==> src/rtl/array_lane_fifo.sv <==
// Valid/ready FIFO carrying LANES x WIDTH words with per-lane write masking,
// optional lane reversal on output, a packed output view, occupancy and flush.

module array_lane_fifo_lane #(
    parameter int WIDTH = 2
) (
    input  logic [WIDTH-1:0] wr_lane,
    input  logic             wr_keep,
    output logic [WIDTH-1:0] wr_masked,
    input  logic [WIDTH-1:0] rd_lane,
    input  logic             rd_valid,
    output logic [WIDTH-1:0] rd_out
);
    assign wr_masked = wr_lane & {WIDTH{wr_keep}};
    // Output is forced to zero whenever no head word is presented.
    assign rd_out    = rd_lane & {WIDTH{rd_valid}};
endmodule

module array_lane_fifo #(
    parameter int LANES   = 4,
    parameter int WIDTH   = 2,
    parameter int DEPTH   = 4,
    parameter int REVERSE = 0
) (
    input  logic                       clk,
    input  logic                       rst,
    input  logic                       flush,
    input  logic                       in_valid,
    output logic                       in_ready,
    input  logic [WIDTH-1:0]           in_data [LANES],
    input  logic [LANES-1:0]           in_mask,
    output logic                       out_valid,
    input  logic                       out_ready,
    output logic [WIDTH-1:0]           out_data [LANES],
    output logic [LANES*WIDTH-1:0]     out_packed,
    output logic [$clog2(DEPTH+1)-1:0] count
);
    localparam int AW = $clog2(DEPTH);
    localparam int CW = $clog2(DEPTH+1);

    typedef logic [LANES-1:0][WIDTH-1:0] word_t;

    word_t          mem [DEPTH];
    word_t          wr_word;
    word_t          head;
    logic [AW-1:0]  wr_ptr;
    logic [AW-1:0]  rd_ptr;
    logic           push;
    logic           pop;
    logic           clr;

    // Handshake flags come only from registered count, so no in->out comb paths.
    assign in_ready  = (count != CW'(DEPTH));
    assign out_valid = (count != '0);
    assign push      = in_valid && in_ready;
    assign pop       = out_valid && out_ready;
    assign clr       = rst || flush;
    assign head      = mem[rd_ptr];

    for (genvar i = 0; i < LANES; i++) begin : g_lane
        localparam int SRC = (REVERSE != 0) ? (LANES - 1 - i) : i;
        array_lane_fifo_lane #(.WIDTH(WIDTH)) u_lane (
            .wr_lane   (in_data[i]),
            .wr_keep   (in_mask[i]),
            .wr_masked (wr_word[i]),
            .rd_lane   (head[SRC]),
            .rd_valid  (out_valid),
            .rd_out    (out_data[i])
        );
        assign out_packed[i*WIDTH +: WIDTH] = out_data[i];
    end

    always_ff @(posedge clk) begin
        if (push && !clr)
            mem[wr_ptr] <= wr_word;
    end

    always_ff @(posedge clk) begin
        if (clr) begin
            wr_ptr <= '0;
            rd_ptr <= '0;
            count  <= '0;
        end else begin
            if (push)
                wr_ptr <= wr_ptr + 1'b1;
            if (pop)
                rd_ptr <= rd_ptr + 1'b1;
            case ({push, pop})
                2'b10:   count <= count + 1'b1;
                2'b01:   count <= count - 1'b1;
                default: count <= count;
            endcase
        end
    end
endmodule

==> config.mk <==
export PLATFORM = ihp-sg13g2
export DESIGN_NAME = array_lane_fifo
export DESIGN_NICKNAME = d
export VERILOG_FILES = /design/src/rtl/array_lane_fifo.sv
export SDC_FILE = /design/constraint.sdc
export NUM_CORES = 1
export LEC_CHECK = 0
export ABC_AREA = 1
export ABC_CLOCK_PERIOD_IN_PS = 900
export BUFFER_PORTS_ARGS = -buffer_cell sg13g2_buf_2
export CAP_MARGIN = 20
export CORE_MARGIN = 20
export CORE_UTILIZATION = 50
export DETAILED_ROUTE_END_ITERATION = 8
export PLACE_DENSITY = 0.77
export SLEW_MARGIN = 20
export SYNTH_ARGS = -nofsm -noshare
export SYNTH_HDL_FRONTEND = slang
export SYNTH_SLANG_ARGS = --single-unit
==> constraint.sdc <==
create_clock -name clk -period 0.9 [get_ports clk]
set_input_delay 0.18 -clock clk [delete_from_list [all_inputs] [get_ports clk]]
set_output_delay 0.18 -clock clk [all_outputs]
set_load 0.02 [all_outputs]
==> key figures <==
Floorplan
  • Full die area: 16000 um^2
  • Cell Rows: 22
  • Die X: 127 um
  • Initial core utilization: 0.524
  • CORE AREA: 7150 um^2
  • Die height: 127 um
  • I/O Pins: 38
  • # Taps: 0

Clock tree
  • CTS tree: done
  • Worst-skew pair later-pin latency: 0.23 ns
  • Hold-fix buffers, CTS: 0
  • CTS Sinks: 41
  • Root Driver: buf_4
  • H-tree Lvls: 3
  • TritonCTS buffer count: 9
  • Clock Pin Slew Worst Setup and Hold Paths: 0.04 ns
  • Clock Tree Buf Depth: 2

Critical path
  • Startpoint types: register
  • Setup crit end kind: output port
  • CP Class: register to output port
  • RR Startpoint: count[0]
  • Slowest CP cell: dfrbpq_2
  • Worst Reg-to-Reg Cells: 7
  • Top delay family on crit path: buffers and inverters
  • Slowest stage delay, CP: 0.22 ns
  • Worst EP required: 0.72 ns
  • FF-to-FF End: count[0]
  • CP max FO: 8
  • Crit-path cells: inv_8 -> buf_16 -> nand2b_1 -> nand3_1 -> a21oi_2 -> buf_8
  • WP data arrival: 0.98 ns
  • CP Buf/Inv Count: 3
  • FF-to-FF setup slack: -0.10 ns

Flow run
  • Max-cap violations: 0

Synthesis
  • Post-synthesis area per instance: 15.6 um^2
  • Top cells by area, synth: dfrbpq_1, o21ai_1, nand2_1, a21oi_1, nand2b_1
  • Post-Synthesis Cells: 240
  • Compound-Gate Fraction of Synth Area: 0.161
  • Cell Area, Synth: 3740 um^2
  • Post-synth top flop: dfrbpq_1
  • Yosys warns: 1
  • Sequential area share after synthesis: 0.536
  • Mux contribution to synthesized area: 0
  • Post-synth cell types: 22
  • Post-synthesis cell type with the largest combined area: dfrbpq_1
  • Flip-flop and latch count after synthesis: 41
  • XOR/XNOR Fraction of Synth Area: 0.00775
  • Largest family of logic cells by synthesized area: simple AND/OR/NAND/NOR gates
  • Share of the synthesized area in the top cell type: 0.536
  • Simple-Gate Fraction of Synth Area: 0.207

Timing
  • Fmax: 0.865 GHz
  • Worst slew pin tran: 0.173 ns
  • Setup TNS: -5.95 ns
  • Clock skew: 0.00599 ns
  • Hold Fails Final Rpt: 0
  • Relative slew slack: 0.931
  • Max-fanout violation count: 0
  • Final setup fails: 59
  • Period minus WS final: 1.16 ns
  • Final Max Slew Viols: 0
  • Unrepaired setup endpoints after global routing: true
  • Tcrit/Tclk final: 1.28
  • Final Worst Setup Slack: -0.256 ns

Finish
  • Fin nets: 368
  • N_diodes: 0
  • Util after Layout: 0.723
  • Finished layout cell area: 5170 um^2
  • Proportion of layout cells with a drive suffix above 1: 0.326
  • FILL cells: 326
  • Layout area overhead: 37.9%

Routing
  • Pre-antenna DRT Iters: 4
  • Via/cell ratio: 5.35
  • Metal2 wire length: 4260 um
  • Metal3 WL: 3040 um
  • Vias: 1905
  • DRT antenna net count: 0
  • Top Metal Used: Metal4
  • Metal4 WL: 281 um
  • Initial drt markers: 50
  • Routed length per instance: 21.3 um
  • Final WL: 7590 um
  • DRC: 0

Power
  • Lkg Pwr: 163 nW
  • P per Cell Area: 773 nW/um^2
  • VDD IR max: 7.13 mV

Run status
  • Status: finished, violations left
  • Failing checks: setup timing

Place
  • IO buf count: 37
  • Hpwl dp: 5570 um
  • Placer Congestion: 0.504
  • Placed cell areas: 4550 um^2

GRT
  • Grt ovf: 0
  • Total GRT Usage: 0.0661
  • First-pass GRT wire length: 11800 um
  • Vias in the first global route: 1945
  • Antenna violations before repair: 0
  • Pin count of the biggest net entering global routing: 9

Min path
  • Hold_sp: in_data[6]
  • Hold/Removal Path Class: primary input to register
  • WHS Path Cells: 3
  • Min-Delay Endpoint: mem[1][0]
==> flip-flops by register name (all words and copies together), names as in the netlist, named ones only <==
name and cells:
rd_ptr 2, mem 32, wr_ptr 2, count 3
==> final cells by class <==
| cell class | count | area (um^2) | share of cell area |
|---|---|---|---|
| sequential | 41 | 2020 | 0.391 |
| clock inverter | 7 | 38.1 | 0.00738 |
| multi-input combinational | 161 | 1520 | 0.293 |
| timing repair buffer | 78 | 1030 | 0.200 |
| inverter | 19 | 132 | 0.0256 |
| tie | 41 | 298 | 0.0576 |
| clock buffer | 9 | 131 | 0.0253 |
==> synthesized netlist by cell type, drive strengths merged, types with 8 or more instances <==
library cell,n
nand2,54
o21ai,44
dfrbpq,41
a21oi,22
inv,19
buf,18
nand2b,16
nand3,12
nor2,8
==> cells by family (layout without fill, tap and decap cells) <==
group | count (synthesis) | after routing
other cells | 1 | 41
flops | 41 | 41
compound gates | 66 | 66
buf+inv | 37 | 113
simple gates | 93 | 93
xor+xnor | 2 | 2
==> tightest hold or removal path, stage by stage <==
cell     delay [ns]
buf_2          0.06
nand2_1        0.08
o21ai_1        0.07
==> layout by cell type, fill, tap and decap left out, types with 2 or more instances in the layout <==
master | Yosys | routed
buf_4 | 2 | 14
tiehi | 1 | 41
inv_4 | 0 | 2
buf_1 | 9 | 15
dfrbpq_1 | 41 | 36
buf_2 | 3 | 37
inv_2 | 1 | 3
nand2_1 | 48 | 44
nand2_2 | 6 | 10
dfrbpq_2 | 0 | 5
nor2_2 | 5 | 6
o21ai_1 | 44 | 44
nand3_1 | 12 | 12
inv_1 | 18 | 20
a21oi_2 | 1 | 16
a21oi_1 | 21 | 6
nand2b_1 | 16 | 16
buf_8 | 4 | 20
nor2_1 | 3 | 2
==> report_power, final <==
part / internal, mW / switching, mW
clock: 0.391 / 0.425
sequential: 2.63 / 0.0478
combinational: 0.233 / 0.262
total: 3.26 / 0.735
==> routing by layer <==
metal | GRT usage | vias to the layer above
Metal1 | - | 996
Metal2 | 0.175 | 859
Metal3 | 0.0993 | 50
Metal4 | 0 | 0
Metal5 | 0 | -
==> what timing repair did <==
item / CTS / global route
endpoints found under the setup margin: 43 / 60
pin swaps: 27 / 17
resized for setup: 30 / 19
setup buffers: 9 / 6
==> how the worst max path moves through the flow <==
| stage | from | end | slack, ns | cells after the start |
|---|---|---|---|---|
| after CTS | register | out_data[2] | -0.23 | 5 |
| final | register | out_data[0] | -0.26 | 6 |
| after global routing | register | out_data[0] | -0.32 | 5 |
| after global placement | rst | mem[0][2] | -0.04 | 7 |
| after detailed placement | rst | mem[0][0] | -0.07 | 7 |
| after floorplan | count[1] | count[0] | -0.06 | 6 |
==> stage by stage <==
step	power (mW)	hold slack [ns]	cells	setup WS, ns
finish	3.99	0.193	356	-0.256
global route	4.12	0.200	356	-0.320
CTS	3.97	0.193	351	-0.228
detailed placement	3.11	0.282	327	-0.0677
global placement	3.10	0.276	327	-0.0437
floorplan	2.99	0.265	280	-0.0606
No activity file was read; power rests on OpenSTA's default activity.
